## config.mk

```make
export PLATFORM = ihp-sg13g2
export DESIGN_NAME = ex_mem_reg_flat
export DESIGN_NICKNAME = d
export VERILOG_FILES = /design/src/rtl/ex_mem_reg_if.sv /design/src/rtl/ex_mem_reg.sv /design/src/flat_wrapper.sv
export SDC_FILE = /design/constraint.sdc
export NUM_CORES = 1
export LEC_CHECK = 0
export ABC_AREA = 0
export ABC_CLOCK_PERIOD_IN_PS = 900
export BUFFER_PORTS_ARGS = -buffer_cell sg13g2_buf_4
export CAP_MARGIN = 10
export CORE_MARGIN = 20
export CORE_UTILIZATION = 50
export DETAILED_ROUTE_END_ITERATION = 6
export GPL_TIMING_DRIVEN = 1
export HOLD_SLACK_MARGIN = 0.06
export PLACE_DENSITY = 0.82
export REMOVE_ABC_BUFFERS = 1
export SLEW_MARGIN = 20
export SYNTH_ARGS = -nofsm -noshare
export SYNTH_HDL_FRONTEND = slang
export SYNTH_SLANG_ARGS = --single-unit
export TNS_END_PERCENT = 5
```

## constraint.sdc

```tcl
create_clock -name clk -period 0.9 [get_ports clk]
set_input_delay 0.225 -clock clk [delete_from_list [all_inputs] [get_ports clk]]
set_output_delay 0.225 -clock clk [all_outputs]
set_load 0.01 [all_outputs]
```

## src/rtl/ex_mem_reg_if.sv

```systemverilog
// Execute-to-memory stage bundle: control, execute results, registered stage outputs
// and the multi-cycle multiply-accumulate context returned to execute.
interface ex_mem_reg_if #(
  parameter int unsigned DATA_W     = 32,
  parameter int unsigned REG_ADDR_W = 5,
  parameter int unsigned CNT_W      = 2
);
  logic                    flush;
  logic                    stall_ex;
  logic                    stall_mem;

  logic [DATA_W-1:0]       ex_wdata;
  logic [REG_ADDR_W-1:0]   ex_wd;
  logic                    ex_wreg;
  logic                    ex_whilo;
  logic [DATA_W-1:0]       ex_hi;
  logic [DATA_W-1:0]       ex_lo;
  logic [2*DATA_W-1:0]     hilo_i;
  logic [CNT_W-1:0]        cnt_i;

  logic [DATA_W-1:0]       mem_wdata;
  logic [REG_ADDR_W-1:0]   mem_wd;
  logic                    mem_wreg;
  logic                    mem_whilo;
  logic [DATA_W-1:0]       mem_hi;
  logic [DATA_W-1:0]       mem_lo;
  logic [2*DATA_W-1:0]     hilo_o;
  logic [CNT_W-1:0]        cnt_o;

  // Pipeline/execute side driving the register.
  modport master (
    output flush, stall_ex, stall_mem,
    output ex_wdata, ex_wd, ex_wreg, ex_whilo, ex_hi, ex_lo, hilo_i, cnt_i,
    input  mem_wdata, mem_wd, mem_wreg, mem_whilo, mem_hi, mem_lo, hilo_o, cnt_o
  );

  // The pipeline register itself.
  modport slave (
    input  flush, stall_ex, stall_mem,
    input  ex_wdata, ex_wd, ex_wreg, ex_whilo, ex_hi, ex_lo, hilo_i, cnt_i,
    output mem_wdata, mem_wd, mem_wreg, mem_whilo, mem_hi, mem_lo, hilo_o, cnt_o
  );
endinterface

```

## src/rtl/ex_mem_reg.sv

```systemverilog
// EX/MEM pipeline register with flush, bubble and hold control, plus storage for the
// partial madd/msub product while the instruction is stalled in execute.
module ex_mem_reg #(
  parameter int unsigned DATA_W     = 32,
  parameter int unsigned REG_ADDR_W = 5,
  parameter int unsigned CNT_W      = 2
) (
  input logic         clk,
  input logic         rst,
  ex_mem_reg_if.slave bus
);

  logic [DATA_W-1:0]     mem_wdata_q, mem_wdata_d;
  logic [REG_ADDR_W-1:0] mem_wd_q,    mem_wd_d;
  logic                  mem_wreg_q,  mem_wreg_d;
  logic                  mem_whilo_q, mem_whilo_d;
  logic [DATA_W-1:0]     mem_hi_q,    mem_hi_d;
  logic [DATA_W-1:0]     mem_lo_q,    mem_lo_d;
  logic [2*DATA_W-1:0]   hilo_q,      hilo_d;
  logic [CNT_W-1:0]      cnt_q,       cnt_d;

  always_comb begin
    mem_wdata_d = mem_wdata_q;
    mem_wd_d    = mem_wd_q;
    mem_wreg_d  = mem_wreg_q;
    mem_whilo_d = mem_whilo_q;
    mem_hi_d    = mem_hi_q;
    mem_lo_d    = mem_lo_q;
    hilo_d      = hilo_q;
    cnt_d       = cnt_q;

    if (bus.flush) begin
      mem_wdata_d = '0;
      mem_wd_d    = '0;
      mem_wreg_d  = 1'b0;
      mem_whilo_d = 1'b0;
      mem_hi_d    = '0;
      mem_lo_d    = '0;
      hilo_d      = '0;
      cnt_d       = '0;
    end else begin
      unique case ({bus.stall_ex, bus.stall_mem})
        2'b10: begin
          // Bubble: memory stage sees a NOP, execute keeps its partial product here.
          mem_wdata_d = '0;
          mem_wd_d    = '0;
          mem_wreg_d  = 1'b0;
          mem_whilo_d = 1'b0;
          mem_hi_d    = '0;
          mem_lo_d    = '0;
          hilo_d      = bus.hilo_i;
          cnt_d       = bus.cnt_i;
        end
        2'b00: begin
          // Instruction advances, so the multi-cycle context is released.
          mem_wdata_d = bus.ex_wdata;
          mem_wd_d    = bus.ex_wd;
          mem_wreg_d  = bus.ex_wreg;
          mem_whilo_d = bus.ex_whilo;
          mem_hi_d    = bus.ex_hi;
          mem_lo_d    = bus.ex_lo;
          hilo_d      = '0;
          cnt_d       = '0;
        end
        // Both stalled holds; stall_mem alone never arrives and is held the same way.
        default: ;
      endcase
    end
  end

  always_ff @(posedge clk) begin
    if (!rst) begin
      mem_wdata_q <= '0;
      mem_wd_q    <= '0;
      mem_wreg_q  <= 1'b0;
      mem_whilo_q <= 1'b0;
      mem_hi_q    <= '0;
      mem_lo_q    <= '0;
      hilo_q      <= '0;
      cnt_q       <= '0;
    end else begin
      mem_wdata_q <= mem_wdata_d;
      mem_wd_q    <= mem_wd_d;
      mem_wreg_q  <= mem_wreg_d;
      mem_whilo_q <= mem_whilo_d;
      mem_hi_q    <= mem_hi_d;
      mem_lo_q    <= mem_lo_d;
      hilo_q      <= hilo_d;
      cnt_q       <= cnt_d;
    end
  end

  assign bus.mem_wdata = mem_wdata_q;
  assign bus.mem_wd    = mem_wd_q;
  assign bus.mem_wreg  = mem_wreg_q;
  assign bus.mem_whilo = mem_whilo_q;
  assign bus.mem_hi    = mem_hi_q;
  assign bus.mem_lo    = mem_lo_q;
  assign bus.hilo_o    = hilo_q;
  assign bus.cnt_o     = cnt_q;

endmodule

```

## src/flat_wrapper.sv

```systemverilog
// flat-port wrapper written by rule: the top's interface ports become plain ports
module ex_mem_reg_flat 
#(
  parameter int unsigned DATA_W     = 32,
  parameter int unsigned REG_ADDR_W = 5,
  parameter int unsigned CNT_W      = 2
)
  (clk, rst, bus_flush, bus_stall_ex, bus_stall_mem, bus_ex_wdata, bus_ex_wd, bus_ex_wreg, bus_ex_whilo, bus_ex_hi, bus_ex_lo, bus_hilo_i, bus_cnt_i, bus_mem_wdata, bus_mem_wd, bus_mem_wreg, bus_mem_whilo, bus_mem_hi, bus_mem_lo, bus_hilo_o, bus_cnt_o);
  ex_mem_reg_if #(.DATA_W(DATA_W), .REG_ADDR_W(REG_ADDR_W), .CNT_W(CNT_W)) bus_i ();
  input logic clk;
  input logic rst;
  input wire logic [$bits(bus_i.flush)-1:0] bus_flush;
  input wire logic [$bits(bus_i.stall_ex)-1:0] bus_stall_ex;
  input wire logic [$bits(bus_i.stall_mem)-1:0] bus_stall_mem;
  input wire logic [$bits(bus_i.ex_wdata)-1:0] bus_ex_wdata;
  input wire logic [$bits(bus_i.ex_wd)-1:0] bus_ex_wd;
  input wire logic [$bits(bus_i.ex_wreg)-1:0] bus_ex_wreg;
  input wire logic [$bits(bus_i.ex_whilo)-1:0] bus_ex_whilo;
  input wire logic [$bits(bus_i.ex_hi)-1:0] bus_ex_hi;
  input wire logic [$bits(bus_i.ex_lo)-1:0] bus_ex_lo;
  input wire logic [$bits(bus_i.hilo_i)-1:0] bus_hilo_i;
  input wire logic [$bits(bus_i.cnt_i)-1:0] bus_cnt_i;
  output wire logic [$bits(bus_i.mem_wdata)-1:0] bus_mem_wdata;
  output wire logic [$bits(bus_i.mem_wd)-1:0] bus_mem_wd;
  output wire logic [$bits(bus_i.mem_wreg)-1:0] bus_mem_wreg;
  output wire logic [$bits(bus_i.mem_whilo)-1:0] bus_mem_whilo;
  output wire logic [$bits(bus_i.mem_hi)-1:0] bus_mem_hi;
  output wire logic [$bits(bus_i.mem_lo)-1:0] bus_mem_lo;
  output wire logic [$bits(bus_i.hilo_o)-1:0] bus_hilo_o;
  output wire logic [$bits(bus_i.cnt_o)-1:0] bus_cnt_o;
  assign bus_i.flush = bus_flush;
  assign bus_i.stall_ex = bus_stall_ex;
  assign bus_i.stall_mem = bus_stall_mem;
  assign bus_i.ex_wdata = bus_ex_wdata;
  assign bus_i.ex_wd = bus_ex_wd;
  assign bus_i.ex_wreg = bus_ex_wreg;
  assign bus_i.ex_whilo = bus_ex_whilo;
  assign bus_i.ex_hi = bus_ex_hi;
  assign bus_i.ex_lo = bus_ex_lo;
  assign bus_i.hilo_i = bus_hilo_i;
  assign bus_i.cnt_i = bus_cnt_i;
  assign bus_mem_wdata = bus_i.mem_wdata;
  assign bus_mem_wd = bus_i.mem_wd;
  assign bus_mem_wreg = bus_i.mem_wreg;
  assign bus_mem_whilo = bus_i.mem_whilo;
  assign bus_mem_hi = bus_i.mem_hi;
  assign bus_mem_lo = bus_i.mem_lo;
  assign bus_hilo_o = bus_i.hilo_o;
  assign bus_cnt_o = bus_i.cnt_o;
  ex_mem_reg #(.DATA_W(DATA_W), .REG_ADDR_W(REG_ADDR_W), .CNT_W(CNT_W)) u_core (.clk(clk), .rst(rst), .bus(bus_i));
endmodule
```

## ihp-sg13g2_excerpts/config.mk

```make
# Excerpt of ihp-sg13g2/config.mk
# A value set with ?= is a default, which the design's own settings replace.
export DONT_USE_CELLS += \
sg13g2_lgcp_1 \
sg13g2_sighold \
sg13g2_slgcp_1 \
sg13g2_dfrbp_2
export CORE_MARGIN ?= 17.5
export PLACE_DENSITY ?= 0.65
export MIN_ROUTING_LAYER    ?= Metal2
export MAX_ROUTING_LAYER    ?= Metal5
```

## ihp-sg13g2_excerpts/tech.lef

```lef
# Excerpt of ihp-sg13g2/lef/sg13g2_tech.lef
LAYER Metal2
  TYPE ROUTING ;
  DIRECTION VERTICAL ;
  PITCH 0.48 ;
  WIDTH 0.20 ;
END Metal2
LAYER Metal3
  TYPE ROUTING ;
  DIRECTION HORIZONTAL ;
  PITCH 0.42 ;
  WIDTH 0.20 ;
END Metal3
LAYER Metal4
  TYPE ROUTING ;
  DIRECTION VERTICAL ;
  PITCH 0.48 ;
  WIDTH 0.20 ;
END Metal4
LAYER Metal5
  TYPE ROUTING ;
  DIRECTION HORIZONTAL ;
  PITCH 0.42 ;
  WIDTH 0.20 ;
END Metal5
# Excerpt of ihp-sg13g2/lef/sg13g2_stdcell.lef
SITE CoreSite
  CLASS CORE ;
  SIZE 0.48 BY 3.78 ;
END CoreSite
```

## ihp-sg13g2_excerpts/setRC.tcl

```tcl
# Excerpt of ihp-sg13g2/setRC.tcl
# Resistance in kohm and capacitance in pF, per um of wire. Final timing uses extracted values instead.
set_layer_rc -layer Metal2 -resistance 2.53519E-03 -capacitance 1.69121E-04
set_layer_rc -layer Metal3 -resistance 1.54329E-03 -capacitance 1.82832E-04
set_layer_rc -layer Metal4 -resistance 6.31424E-04 -capacitance 1.66454E-04
set_layer_rc -layer Metal5 -resistance 6.84051E-04 -capacitance 8.57431E-05
set_wire_rc -signal -resistance 2.07259E-03 -capacitance 1.73072E-04
set_wire_rc -clock -resistance 2.48603E-03 -capacitance 1.44812E-04
```

## ihp-sg13g2_excerpts/cells.lib

```liberty
/* Excerpt of the cell library that the flow read, with its values unchanged. It holds, for a
   selection of cell families, the type with the most total area after synthesis (run 1). It also
   covers part of the worst setup path after layout (run 1). Some of that path's arcs have their
   delay table, with only the index points near the path's slews and loads. Further tables are
   examples, with their first few index points only. Everything else is left out. */
/* ihp-sg13g2/lib/sg13g2_stdcell_typ_1p20V_25C.lib */
library (sg13g2_stdcell_typ_1p20V_25C) {
  delay_model : table_lookup;
  capacitive_load_unit (1,pf);
  leakage_power_unit : "1pW";
  time_unit : "1ns";
  voltage_unit : "1V";
  nom_temperature : 25;
  nom_voltage : 1.2;
  operating_conditions (sg13g2_stdcell_typ_1p20V_25C) {
    process : 1;
    temperature : 25;
    voltage : 1.2;
  }
  lu_table_template (TIMING_DELAY_7x7ds1) {
    variable_1 : input_net_transition;
    variable_2 : total_output_net_capacitance;
  }
  power_lut_template (passive_POWER_7x1ds1) {
    variable_1 : input_transition_time;
  }
  cell (sg13g2_buf_4) {
    area : 14.5152;
    pin (X) {
      direction : "output";
      function : "A";
      timing () {
        related_pin : "A";
        timing_sense : positive_unate;
        timing_type : combinational;
        cell_rise (TIMING_DELAY_7x7ds1) {
          index_1 ("0.0186, 0.0966, 0.174");
          index_2 ("0.001, 0.0936");
          values ( \
            "0.0708627, 0.146472", \
            "0.112562, 0.189354", \
            "0.142069, 0.221334" \
          );
        }
      }
    }
    pin (A) {
      direction : "input";
      capacitance : 0.00370215;
      rise_capacitance : 0.0038592;
      fall_capacitance : 0.00354511;
    }
  }
  cell (sg13g2_dfrbpq_1) {
    area : 48.9888;
    cell_leakage_power : 510.516;
    pin (Q) {
      direction : "output";
      function : "IQ";
      timing () {
        related_pin : "CLK";
        timing_sense : non_unate;
        timing_type : rising_edge;
        cell_rise (TIMING_DELAY_7x7ds1) {
          index_1 ("0.0186, 0.0966");
          index_2 ("0.001, 0.0234");
          values ( \
            "0.156312, 0.221556", \
            "0.193883, 0.259702" \
          );
        }
      }
    }
    pin (CLK) {
      direction : "input";
      capacitance : 0.00276968;
      rise_capacitance : 0.00296935;
      fall_capacitance : 0.00253673;
      internal_power () {
        rise_power (passive_POWER_7x1ds1) {
          index_1 ("0.0186, 0.0966");
          values ( \
            "0.0110468, 0.0106605" \
          );
        }
      }
    }
    pin (D) {
      direction : "input";
      capacitance : 0.00141962;
      rise_capacitance : 0.00140953;
      fall_capacitance : 0.00142972;
    }
    pin (RESET_B) {
      direction : "input";
      capacitance : 0.00508666;
      rise_capacitance : 0.00509659;
      fall_capacitance : 0.00507838;
    }
    ff (IQ,IQN) {
      clear : "RESET_B'";
      clocked_on : "CLK";
      next_state : "D";
    }
  }
  cell (sg13g2_nand2b_1) {
    area : 9.072;
    cell_leakage_power : 128.618;
    pin (Y) {
      direction : "output";
      function : "!(!A_N*B)";
    }
    pin (A_N) {
      direction : "input";
      capacitance : 0.00224218;
      rise_capacitance : 0.0022721;
      fall_capacitance : 0.00221226;
    }
    pin (B) {
      direction : "input";
      capacitance : 0.00302537;
      rise_capacitance : 0.00314371;
      fall_capacitance : 0.00290704;
    }
  }
  cell (sg13g2_nor2b_1) {
    area : 9.072;
    cell_leakage_power : 130.258;
    pin (Y) {
      direction : "output";
      function : "!(A+!B_N)";
    }
    pin (A) {
      direction : "input";
      capacitance : 0.00292348;
      rise_capacitance : 0.00299738;
      fall_capacitance : 0.00284958;
    }
    pin (B_N) {
      direction : "input";
      capacitance : 0.00226593;
      rise_capacitance : 0.00229613;
      fall_capacitance : 0.00223574;
    }
  }
}
```

; ---- Word level (Yosys, flattened, before mapping)
; Index checks and enable logic that the tools add are counted.
[word_totals]
regBits = 169
input_bits = 174
output_inout_bits = 169
elab_cells = 21
[op_classes]
eq_ne = 1
mux = 8
bitwise_logic = 1
reduce_logical = 3
[ops]
columns = cell, count
row1 = one-hot mux 32 bit (2 select lines), 3
row2 = one-hot mux 64 bit (2 select lines), 1
row3 = one-hot mux 5 bit (2 select lines), 1
row4 = one-hot mux 1 bit (2 select lines), 2
row5 = one-hot mux 2 bit (2 select lines), 1
row6 = == test 2 bit (second input constant), 1
row7 = zero test 2 bit, 1
row8 = nonzero test 2 bit, 1
row9 = OR reduction 2 bit, 1
row10 = inverter 1 bit, 1

; ---- Longest topological paths before layout
; Gate-level depths: netlist (run 1).
[logic_depth]
depth_word = 2
mapped_depth = 6
ltp_nobuf = 3

; ---- Worst setup path before layout (run 1)
; Ideal clock, no wire load.
[synth_path]
kind = input-to-reg
from = input port bus_stall_mem
to = register u_core.mem_hi_q[0], in the netlist u_core.bus.mem_hi[0]
setup_time_ps = 122
t_arrival_ps = 693
required_time_ps = 778
path_slack_ps = 85
cell_stages = 6
path_buffers = 3
path_cell_list = buf_8 buf_16 buf_8 nand2b_1 o21ai_1 nor2b_1
[synth_between]
elab_chain_cells = 2
word_cells_on_any_way = 4
cone_classes = eq/ne: 1 / mux: 1 / reduce/logical: 2
[synth_lines]
columns = element, line_no
row1 = start: declaration, flat_wrapper.sv:14  ; input wire logic [$bits(bus_i.stall_mem)-1:0] bus_stall_mem;
row2 = == test 2 bit or zero test 2 bit (tied branches), ex_mem_reg.sv:42  ; unique case ({bus.stall_ex, bus.stall_mem})
row3 = one-hot mux 32 bit (2 select lines) or nonzero test 2 bit (tied branches), n/a
row4 = end signal: assignment, ex_mem_reg.sv:86  ; mem_hi_q <= mem_hi_d;
row5 = end: declaration, ex_mem_reg.sv:17  ; logic [DATA_W-1:0] mem_hi_q, mem_hi_d;
; Parallel ways exist; a longest one is shown, timed or not.
; A chain may end at the register's enable or synchronous reset.

; ---- Final worst setup path (run 1)
[layout_path]
from = register u_core.hilo_q[1], in the netlist u_core.bus.hilo_o[1]
to = output port bus_hilo_o[1]
[layout_rtl]
columns = element, line_no
row1 = start: declaration, ex_mem_reg.sv:19  ; logic [2*DATA_W-1:0] hilo_q, hilo_d;
row2 = start signal: assignment, ex_mem_reg.sv:88  ; hilo_q <= hilo_d;
row3 = end: declaration, flat_wrapper.sv:29  ; output wire logic [$bits(bus_i.hilo_o)-1:0] bus_hilo_o;
; No word-level cell between the ends.

; ---- The excerpt's cells in the synthesized netlist (run 1)
[synth_cells_by_type]
columns = cell, count, total_area_um2
row1 = dfrbpq_1, 169, 8279.1
row2 = nor2b_1, 169, 1533.2
row3 = nand2b_1, 104, 943.5
row4 = buf_4, 22, 319.3
row5 = types not in the excerpt (9), 393, 3677.1
row6 = total, 857, 14752.2

; ---- Cell delays on the worst setup path of the routed design (run 1)
; Extracted parasitics: loads include the wires, and delays are computed at the effective capacitance, not at the whole load.
[layout_path_start]
kind = reg-to-output
launch_clock_arrival_ns = 0.3726
[layout_arcs]
columns = cell, arc, edge_in_out, input_wire_delay_ns, in_slew_ns, load_pF, cell_delay_ns, t_out_ns
row1 = dfrbpq_1, CLK to Q, rise to rise, 0.0000, 0.0300, 0.0166, 0.2070, 0.5796
row2 = buf_4, A to X, rise to rise, 0.0003, 0.0752, 0.0184, 0.1155, 0.6954
[layout_path_end]
t_arrival_ns = 0.6957
required_time_ns = 0.6750
path_slack_ns = -0.0207

==> impl_results.md, run 1 <==
- Failing checks: fanout limit, setup timing
- Worst setup SP type: flip-flop
- Detailed Route Iter0 Violations: 829
- Maximum VDD drop: 27.2 mV
- Mapped Cells: 857
- Commonest non-fill, non-tap cells in the layout: buf_8, buf_4, nor2b_1, tiehi, dfrbpq_2
- WL per Instance: 34.1 µm
- Cell Area, Synth: 14800 µm²
- Number of warning messages in the yosys log: 1
- Antenna Violating Nets Remaining: 0
- H-tree depth: 5
- Worst slew pin tran: 0.199 ns
- Slew HR: 0.921
- IO Count: 343
- Initial antenna violation count: 0
- Setup CP Type: reg2out
- Commonest non-fill, non-tap cell in the layout: buf_8
- Final Hold Viols: 0
- Req. time, crit path: 0.67 ns
- Worst-case clock buffer depth: 3
- HPWL Detailed: 31.9 mm
- Total grt overflow: 0
- Avg Cell Area, Syn: 17.2 µm²
- CTS root buf: buf_8
- HP Class: in2reg
- Element type at the critical path end: primary output
- CTS tree: done
- Finish-stage setup viols: 4
- CTS Hold Bufs: 0
- Pin count of the biggest net entering global routing: 17
- Signal arrival time at the worst endpoint: 0.70 ns
- Routed WL: 51.6 mm
- Clock latency on the worst-skew pair: 0.37 ns
- Final nets: 1678
- P per Cell Area: 817 nW/µm²
- Tap cells: 0
- Worst Hold Launch: bus_ex_hi[15]
- Die footprint: 44900 µm²
- First-pass GRT wire length: 66.1 mm
- Critical path's top delay family: flip-flops
- GPL Wtd Cong: 0.614
- Crit-path slowest cell: dfrbpq_1
- Tot GR Track Use: 0.132
- F_max: 1090 MHz
- R2R Path Start: u_core.bus.hilo_o[55]
- Distinct cells, synth: 13
- Share of post-route cells with drive strength above 1: 0.413
- Remaining DRCs: 0
- Final Max Tran Viols: 0
- Clock transition at path regs: 0.03 ns
- I/O Buffers: 342
- FF+latch count, synth: 169
- Worst Setup SP: u_core.bus.hilo_o[1]
- Skew final: 0 ns
- Setup TNS: -0.0331 ns
- CTS buffer count: 49
- FP Rows: 44
- Maxcap violations: 0
- Max-fanout violation count: 1
- Total core area: 28500 µm²
- R2r setup slk: 0.19 ns
- Initial Utilization: 0.518
- CP Cell Sequence: buf_4
- Layout area overhead: 69.7%
- Via count: 8900
- Chip width: 212 µm
- Crit share post-route: 1.02
- Crit path max fanout: 2
- Drt pass-1 iters: 6
- RSZ-0062 raised after global routing: true
- LEAKAGE: 556 nW
- Clock Sink Count: 169
- Seq/Total Area, Yosys: 0.561
- Final worst path period need: 0.921 ns
- Vias in the first global route: 8367
- CP bufs+invs: 1
- Outcome: complete, but fails checks
- # diodes: 0
- DIE HEIGHT: 212 µm
- DP Worst Slack: -0.276 ns
- CP peak stage delay: 0.21 ns
- Final WS setup: -0.0207 ns
- DR vias/cell: 5.89
==> where the power goes <==
part / internal, W / total, W / switching [W]
sequential: 0.0104 / 0.0105 / 0.0000904
clock: 0.00530 / 0.00795 / 0.00265
combinational: 0.00116 / 0.00199 / 0.000833
==> worst paths after layout <==
path | end | cells past startpoint
worst min register to register | u_core.bus.hilo_o[53] | 2
worst max-delay path | bus_hilo_o[1] | 1
worst max register to register | u_core.bus.hilo_o[55] | 3
worst min-delay path | u_core.bus.mem_hi[15] | 4
==> state kept, by name (all words and copies together), names as in the netlist <==
signal / cells
u_core.bus.cnt_o: 2
u_core.bus.mem_wreg: 1
u_core.bus.mem_whilo: 1
u_core.bus.mem_wd: 5
u_core.bus.mem_hi: 32
u_core.bus.mem_lo: 32
u_core.bus.mem_wdata: 32
u_core.bus.hilo_o: 64
==> metal layers <==
layer	vias up	global-route usage	share of wire	wire length [µm]
Metal1	4069	-	-	-
Metal2	4256	0.349	0.52	26900
Metal3	557	0.192	0.39	20200
Metal4	18	0.00730	0.085	4370
Metal5	-	0	0.0011	55
==> per-stage QoR <==
stage	utilization	instance area (µm²)	power [W]	instances	hold slack, ns
6_report	0.878	25000	0.0205	1511	0.0966
5_1_grt	0.878	25000	0.0209	1511	0.0748
4_1_cts	0.850	24200	0.0201	1506	0.0705
3_5_place_dp	0.760	21700	0.0122	1447	0.320
3_3_place_gp	0.759	21600	0.0122	1443	0.315
2_1_floorplan	-	14900	0.0110	949	0.322
==> cell usage after synthesis <==
| cell type | instances | area [µm²] |
|---|---|---|
| nand2_1 | 103 | 748 |
| nor2b_1 | 169 | 1530 |
| nor2_1 | 66 | 479 |
| buf_4 | 22 | 319 |
| buf_8 | 19 | 448 |
| a22oi_1 | 66 | 716 |
| dfrbpq_1 | 169 | 8280 |
| buf_2 | 29 | 263 |
| o21ai_1 | 103 | 934 |
| nand2b_1 | 104 | 943 |
| buf_1 | 5 | 36.3 |
| buf_16 | 1 | 45.4 |
| tiehi | 1 | 7.26 |
==> layout make-up <==
| type | count | area (µm²) |
|---|---|---|
| tie | 169 | 1230 |
| fill | 788 | 3470 |
| timing repair buffer | 504 | 8320 |
| multi-input combinational | 611 | 5360 |
| sequential | 169 | 8570 |
| clock inverter | 9 | 49.0 |
| clock buffer | 49 | 1500 |
==> cells by family after synthesis <==
logic type	count (synthesis)	synth area share
simple gates	442	0.251
compound gates	169	0.112
flops	169	0.561
buf+inv	76	0.0754
other cells	1	0.000492
==> timing repair <==
item / 4_1_cts / 5_1_grt
setup buffers: 1 / 5
gates resized for setup: 199 / 125
setup endpoints to repair: 140 / 167
(Power assumes the default switching activity.)
==> run 2, diff against run 1 <==
==> constraint.sdc (replaced) <==
create_clock -name clk -period 0.9 [get_ports clk]
set_input_delay 0.09 -clock clk [delete_from_list [all_inputs] [get_ports clk]]
set_output_delay 0.09 -clock clk [all_outputs]
set_load 0.01 [all_outputs]
==> impl_results.md, run 2 (synthesized netlist as in run 1, its figures left out) <==
- Outcome: complete, but fails checks (unchanged)
- Failing checks: fanout limit (was fanout limit, setup timing)
- HP Class: in2reg (unchanged)
- R2r worst-path depth: 3 (unchanged)
- Finish-stage setup viols: 0 (was 4)
- Crit path max fanout: 1 (was 2)
- Die footprint: 44900 µm² (unchanged)
- IO Count: 343 (unchanged)
- R2r setup slk: 0.07 ns (was 0.19 ns)
- FP Rows: 44 (unchanged)
- # diodes: 0 (unchanged)
- Crit share post-route: 0.990 (was 1.02)
- Req. time, crit path: 1.15 ns (was 0.67 ns)
- Maximum VDD drop: 14.3 mV (was 27.2 mV)
- H-tree depth: 5 (unchanged)
- Max-fanout violation count: 1 (unchanged)
- Detailed Route Iter0 Violations: 872 (was 829)
- Clock Sink Count: 169 (unchanged)
- Final Cell Area: 25500 µm² (was 25000 µm²)
- Psw: 0.00366 W (was 0.00357 W)
- Maxcap violations: 0 (unchanged)
- Total core area: 28500 µm² (unchanged)
- CP Cell Sequence: dlygate4sd3_1 > buf_4 > nor2b_1 > a22oi_1 > dlygate4sd3_1 > nor2_1 (was buf_4)
- CP peak stage delay: 0.39 ns (was 0.21 ns)
- Initial antenna violation count: 0 (unchanged)
- Worst setup SP type: primary input (was flip-flop)
- CTS buffer count: 49 (unchanged)
- Placement Cell Area: 21200 µm² (was 21700 µm²)
- F_max: 1120 MHz (was 1090 MHz)
- Remaining DRCs: 0 (unchanged)
- Core Util, Final: 0.896 (was 0.878)
- DR vias/cell: 5.77 (was 5.89)
- Antenna Violating Nets Remaining: 0 (unchanged)
- Clock power frac: 0.386 (was 0.389)
- Skew final: 0 ns (unchanged)
- Initial Utilization: 0.518 (unchanged)
- Clock latency on the worst-skew pair: 0.37 ns (about the same)
- Comb pwr share: 0.110 (was 0.097)
- CTS tree: done (unchanged)
- Layout area overhead: 73.0% (was 69.7%)
- Chip width: 212 µm (unchanged)
- Share of post-route cells with drive strength above 1: 0.268 (was 0.413)
- Drt pass-1 iters: 5 (was 6)
- Tap cells: 0 (unchanged)
- Commonest non-fill, non-tap cell in the layout: buf_4 (was buf_8)
- Cell mode on critical path: dlygate4sd3_1
- Power consumption: 0.0207 W (was 0.0205 W)
- HPWL Detailed: 32.0 mm (was 31.9 mm)
- Multi-input logic area: 5360 µm² (unchanged)
- Commonest non-fill, non-tap cells in the layout: buf_4, dlygate4sd3_1, nor2b_1, dfrbpq_1, tiehi (was buf_8, buf_4, nor2b_1, tiehi, dfrbpq_2)
- Tot GR Track Use: 0.158 (was 0.132)
- Pin count of the biggest net entering global routing: 17 (unchanged)
- Routed WL: 54.0 mm (was 51.6 mm)
- Worst slew pin tran: 0.219 ns (was 0.199 ns)
- Sequential share of power: 0.504 (was 0.514)
- Internal Power: 0.0170 W (was 0.0169 W)
- CTS root buf: buf_8 (unchanged)
- Fillcell total: 699 (was 788)
- Hold depth: 5 (was 4)
- Switch share: 0.177 (was 0.175)
- Clock transition at path regs: 0.03 ns (about the same)
- Signal arrival time at the worst endpoint: 1.14 ns (was 0.70 ns)
- DP Worst Slack: -0.101 ns (was -0.276 ns)
- WL per Instance: 32.5 µm (was 34.1 µm)
- First-pass GRT wire length: 78.9 mm (was 66.1 mm)
- Setup CP Type: in2reg (was reg2out)
- I/O Buffers: 342 (unchanged)
- P per Cell Area: 809 nW/µm² (was 817 nW/µm²)
- Worst-case clock buffer depth: 3 (unchanged)
- Final Hold Viols: 0 (unchanged)
- Total grt overflow: 0 (unchanged)
- Crit-path slowest cell: dlygate4sd3_1 (was dfrbpq_1)
- RSZ-0062 raised after global routing: false (was true)
- Final worst path period need: 0.891 ns (was 0.921 ns)
- Slew HR: 0.913 (was 0.921)
- Setup bufs post-CTS: 0 (was 1)
- Via count: 9579 (was 8900)
- Element type at the critical path end: flip-flop (was primary output)
- Final WS setup: 0.00870 ns (was -0.0207 ns)
- LEAKAGE: 510 nW (was 556 nW)
- GPL Wtd Cong: 0.621 (was 0.614)
- Reg area: 8280 µm² (was 8570 µm²)
- DIE HEIGHT: 212 µm (unchanged)
- Vias in the first global route: 9511 (was 8367)
- Max FFs per register: 64 (unchanged)
- Final Max Tran Viols: 0 (unchanged)
- Final nets: 1827 (was 1678)
==> run 2: final timing paths <==
path	from	end
setup reg to reg	u_core.bus.hilo_o[49]	u_core.bus.hilo_o[49]
setup / recovery	bus_hilo_i[49]	u_core.bus.hilo_o[49]
hold / removal	rst	u_core.bus.mem_hi[2]
hold reg to reg	u_core.bus.hilo_o[6]	u_core.bus.hilo_o[6]
==> run 2: per-layer routing <==
layer	vias to the layer above	track usage	routed length [µm]
Metal1	4358	-	-
Metal2	4606	0.425	27900
Metal3	605	0.216	21400
Metal4	10	0.0185	4610
Metal5	-	0	49
==> run 2: cell type report <==
class / count / area share
Clock buffer: 49 / 0.0589
Clock inverter: 9 / 0.00192
Multi-Input combinational cell: 611 / 0.210
Sequential cell: 169 / 0.324
Tie cell: 169 / 0.0480
Timing Repair Buffer: 653 / 0.357
==> run 2: timing repair <==
item	CTS	global route
gates resized for setup	0	0
endpoints found under the setup margin	0	0
endpoints found under the hold margin	169	0
hold buffers	170	0
==> run 2: through the flow <==
stage / hold slack, ns / instances / TNS [ns]
after floorplan: 0.212 / 949 / -280.62
after global placement: 0.316 / 1429 / -0.00972
after detailed placement: 0.320 / 1432 / -1.14
after CTS: 0.0649 / 1660 / 0
after global routing: 0.0742 / 1660 / 0
final: 0.0885 / 1660 / 0
==> run 2: worst max-delay path: cells and delay by family <==
kind	cells	cell delay (ns)
AO/OA/AOI/OAI	1	0.05
buffers and inverters	3	0.85
AND/OR/NAND/NOR	2	0.15
==> run 2: power groups by stage <==
stage	clock (W)	combinational [W]	sequential [W]
after detailed placement	0	0.00161	0.0105
after floorplan	0	0.000534	0.0105
final	0.00798	0.00227	0.0104
after CTS	0.00781	0.00211	0.0104
after global placement	0	0.00158	0.0105
after global routing	0.00831	0.00240	0.0104
==> run 3, diff against run 2 <==
--- a/config.mk
+++ b/config.mk
@@ -5,12 +5,12 @@
 export SDC_FILE = /design/constraint.sdc
 export NUM_CORES = 1
 export LEC_CHECK = 0
-export ABC_AREA = 0
+export ABC_AREA = 1
 export ABC_CLOCK_PERIOD_IN_PS = 900
 export BUFFER_PORTS_ARGS = -buffer_cell sg13g2_buf_4
 export CAP_MARGIN = 10
 export CORE_MARGIN = 20
-export CORE_UTILIZATION = 50
+export CORE_UTILIZATION = 49
 export DETAILED_ROUTE_END_ITERATION = 6
 export GPL_TIMING_DRIVEN = 1
 export HOLD_SLACK_MARGIN = 0.06
==> impl_results.md, run 3 <==
- Routed wl Metal4: 4.42 mm (was 4.61 mm)
- Final worst path period need: 0.897 ns (was 0.891 ns)
- Worst setup SP type: primary input (unchanged)
- Metal3 wire length: 22.5 mm (was 21.4 mm)
- Hold WS: 0.0839 ns (was 0.0885 ns)
- Psw: 0.00373 W (was 0.00366 W)
- Clock Sink Count: 169 (unchanged)
- Skew final: 0 ns (unchanged)
- Detailed Route Iter0 Violations: 805 (was 872)
- Most area-consuming cells after synthesis: dfrbpq_1, nand2_1, a21oi_1 (was dfrbpq_1, nor2b_1, nand2b_1)
- # diodes: 0 (unchanged)
- Worst-case clock buffer depth: 3 (unchanged)
- Setup CP Type: in2reg (unchanged)
- Avg Cell Area, Syn: 18.3 µm² (was 17.2 µm²)
- Leading area contributor after synthesis: dfrbpq_1 (unchanged)
- GPL Wtd Cong: 0.623 (was 0.621)
- Final Hold Viols: 0 (unchanged)
- Finish-stage setup viols: 0 (unchanged)
- Maxcap violations: 0 (unchanged)
- R2R Path Start: u_core.bus.hilo_o[52] (was u_core.bus.hilo_o[49])
- F_max: 1110 MHz (was 1120 MHz)
- Initial antenna violation count: 0 (unchanged)
- RSZ-0062 raised after global routing: true (was false)
- Commonest non-fill, non-tap cells in the layout: buf_4, nand2_1, dlygate4sd3_1 (was buf_4, dlygate4sd3_1, nor2b_1, dfrbpq_1, tiehi)
- DIE HEIGHT: 207 µm (was 212 µm)
- Tot GR Track Use: 0.162 (was 0.158)
- Final Cell Area: 24200 µm² (was 25500 µm²)
- FP Rows: 43 (was 44)
- Signal arrival time at the worst endpoint: 1.15 ns (was 1.14 ns)
- Antenna Violating Nets Remaining: 0 (unchanged)
- Drt pass-1 iters: 5 (unchanged)
- Highest routed layer: Metal5 (unchanged)
- Hold depth: 4 (was 5)
- Crit path max fanout: 8 (was 1)
- Internal Power: 0.0169 W (was 0.0170 W)
- Vias in the first global route: 9010 (was 9511)
- R2r setup slk: 0.003 ns (was 0.07 ns)
- Slew HR: 0.919 (was 0.913)
- Post-Layout Cell Count: 1532 (was 1660)
- Switch share: 0.181 (was 0.177)
- H-tree depth: 5 (unchanged)
- Top post-synthesis cells by count: nand2_1, dfrbpq_1, a21oi_1 (was dfrbpq_1, nor2b_1, nand2b_1)
- Layout area overhead: 77.1% (was 73.0%)
- Setup TNS: 0 ns (unchanged)
- Cells after DPL: 1298 (was 1432)
- HP Class: in2reg (unchanged)
- Share of post-route cells with drive strength above 1: 0.296 (was 0.268)
- Outcome: complete, but fails checks (unchanged)
- Final nets: 1699 (was 1827)
- Chip width: 207 µm (was 212 µm)
- Clock latency on the worst-skew pair: 0.37 ns (about the same)
- Mapped Cells: 746 (was 857)
- Max-fanout violation count: 1 (unchanged)
- Pin count of the biggest net entering global routing: 17 (unchanged)
- Cell Area, Synth: 13600 µm² (was 14800 µm²)
- Hold endpoint: u_core.bus.hilo_o[46] (was u_core.bus.mem_hi[2])
- Seq/Total Area, Yosys: 0.607 (was 0.561)
- Req. time, crit path: 1.15 ns (about the same)
- R2r endpoint: u_core.bus.hilo_o[52] (was u_core.bus.hilo_o[49])
- Via count: 8913 (was 9579)
- Top-count cell post-synth: nand2_1
- Commonest non-fill, non-tap cell in the layout: buf_4 (unchanged)
- Placement Cell Area: 19700 µm² (was 21200 µm²)
- Failing checks: fanout limit (unchanged)
- Clock transition at path regs: 0.03 ns (about the same)
- CTS tree: done (unchanged)
- R2r worst-path depth: 3 (unchanged)
- Remaining DRCs: 0 (unchanged)
- First-pass GRT wire length: 75.9 mm (was 78.9 mm)
- Total grt overflow: 0 (unchanged)
- FF+latch count, synth: 169 (unchanged)
- Crit share post-route: 0.997 (was 0.990)
- P per Cell Area: 852 nW/µm² (was 809 nW/µm²)
- CTS root buf: buf_8 (unchanged)
- Die footprint: 42800 µm² (was 44900 µm²)
- Maximum VDD drop: 12.2 mV (was 14.3 mV)
- I/O Buffers: 342 (unchanged)
- Element type at the critical path end: flip-flop (unchanged)
- Worst Hold Launch: bus_stall_mem (was rst)
- WL per Instance: 34.9 µm (was 32.5 µm)
- Comb pwr share: 0.100 (was 0.110)
- Setup bufs post-CTS: 0 (unchanged)
- CTS buffer count: 49 (unchanged)
- IO Count: 343 (unchanged)
- Total core area: 27100 µm² (was 28500 µm²)
- Clock power frac: 0.390 (was 0.386)
- DR vias/cell: 5.82 (was 5.77)
- Yosys top cell area share: 0.607 (was 0.561)
- Routed length on Metal2: 26.4 mm (was 27.9 mm)
- Tap cells: 0 (unchanged)
- Routed WL: 53.4 mm (was 54.0 mm)
- Number of warning messages in the yosys log: 1 (unchanged)
- Final Max Tran Viols: 0 (unchanged)
- Synth Flop Type: dfrbpq_1 (unchanged)
- Initial Utilization: 0.504 (was 0.518)
- LEAKAGE: 484 nW (was 510 nW)
- Distinct cells, synth: 15 (was 13)
- Sequential share of power: 0.510 (was 0.504)
- Worst slew pin tran: 0.204 ns (was 0.219 ns)
- HPWL Detailed: 30.2 mm (was 32.0 mm)
- Max FFs per register: 64 (unchanged)
[run 3: cell count changes after synthesis, moves of 16 or more]
cell	change
a22oi_1	-66
nand2b_1	-104
a21oi_1	+149
buf_4	-16
nand2_1	+103
o21ai_1	-37
a21oi_2	+20
nor2b_1	-169
[run 3: critical path, stage by stage]
cell and delay [ns]:
buf_4 0.09, buf_1 0.15, buf_1 0.20, a21oi_1 0.11
nor2_1 0.09, dlygate4sd3_1 0.40
[run 3: timing repair]
item / 4_1_cts / 5_1_grt
hold buffers: 176 / 0
gates resized for setup: 0 / 3
endpoints found under the setup margin: 0 / 2
hold endpoints to repair: 169 / 0
[run 3: per-stage QoR]
stage | util | total power [W] | setup slack, ns
after floorplan | - | 0.0109 | -1.08
after global placement | 0.729 | 0.0119 | -0.0110
after detailed placement | 0.729 | 0.0119 | -0.0384
after CTS | 0.892 | 0.0202 | 0.0623
after global routing | 0.893 | 0.0210 | -0.00414
final | 0.893 | 0.0206 | 0.00273
[run 3: area by class of cell]
type,instances,area (µm²)
inverter,3,20.0
timing repair buffer,624,8850
fill,670,2910
tie,169,1230
multi-input combinational,509,4240
sequential,169,8280
clock inverter,9,49.0
clock buffer,49,1500
[run 3: worst max path at each step]
| stage | depth (start not counted) | startpoint | to | slack (ns) |
|---|---|---|---|---|
| 4_1_cts | 3 | u_core.bus.hilo_o[52] | u_core.bus.hilo_o[52] | 0.06 |
| 3_5_place_dp | 6 | bus_stall_mem | u_core.bus.hilo_o[51] | -0.04 |
| 2_1_floorplan | 4 | rst | u_core.bus.mem_hi[10] | -1.08 |
| 6_report | 6 | bus_stall_ex | u_core.bus.hilo_o[52] | 0.003 |
| 5_1_grt | 3 | u_core.bus.hilo_o[52] | u_core.bus.hilo_o[52] | -0.004 |
| 3_3_place_gp | 6 | bus_stall_mem | u_core.bus.mem_hi[22] | -0.01 |
[run 3: cell families (layout without fill, tap and decap cells)]
kind of cell,after synthesis,in the layout,synth area share
flops,169,169,0.607
buf+inv,67,685,0.0822
simple gates,274,274,0.146
other cells,1,169,0.000532
compound gates,235,235,0.164
[run 3: metal layers]
layer | track usage | vias up
Metal2 | 0.418 | 4308
Metal3 | 0.236 | 591
Metal1 | - | 4002
Metal4 | 0.0186 | 12
Metal5 | 0 | -
[run 3: power groups by stage]
stage	combinational, W	clock, W	sequential, W
5_1_grt	0.00215	0.00833	0.0105
2_1_floorplan	0.000349	0	0.0106
3_3_place_gp	0.00134	0	0.0106
4_1_cts	0.00188	0.00781	0.0105
3_5_place_dp	0.00136	0	0.0106
6_report	0.00205	0.00803	0.0105
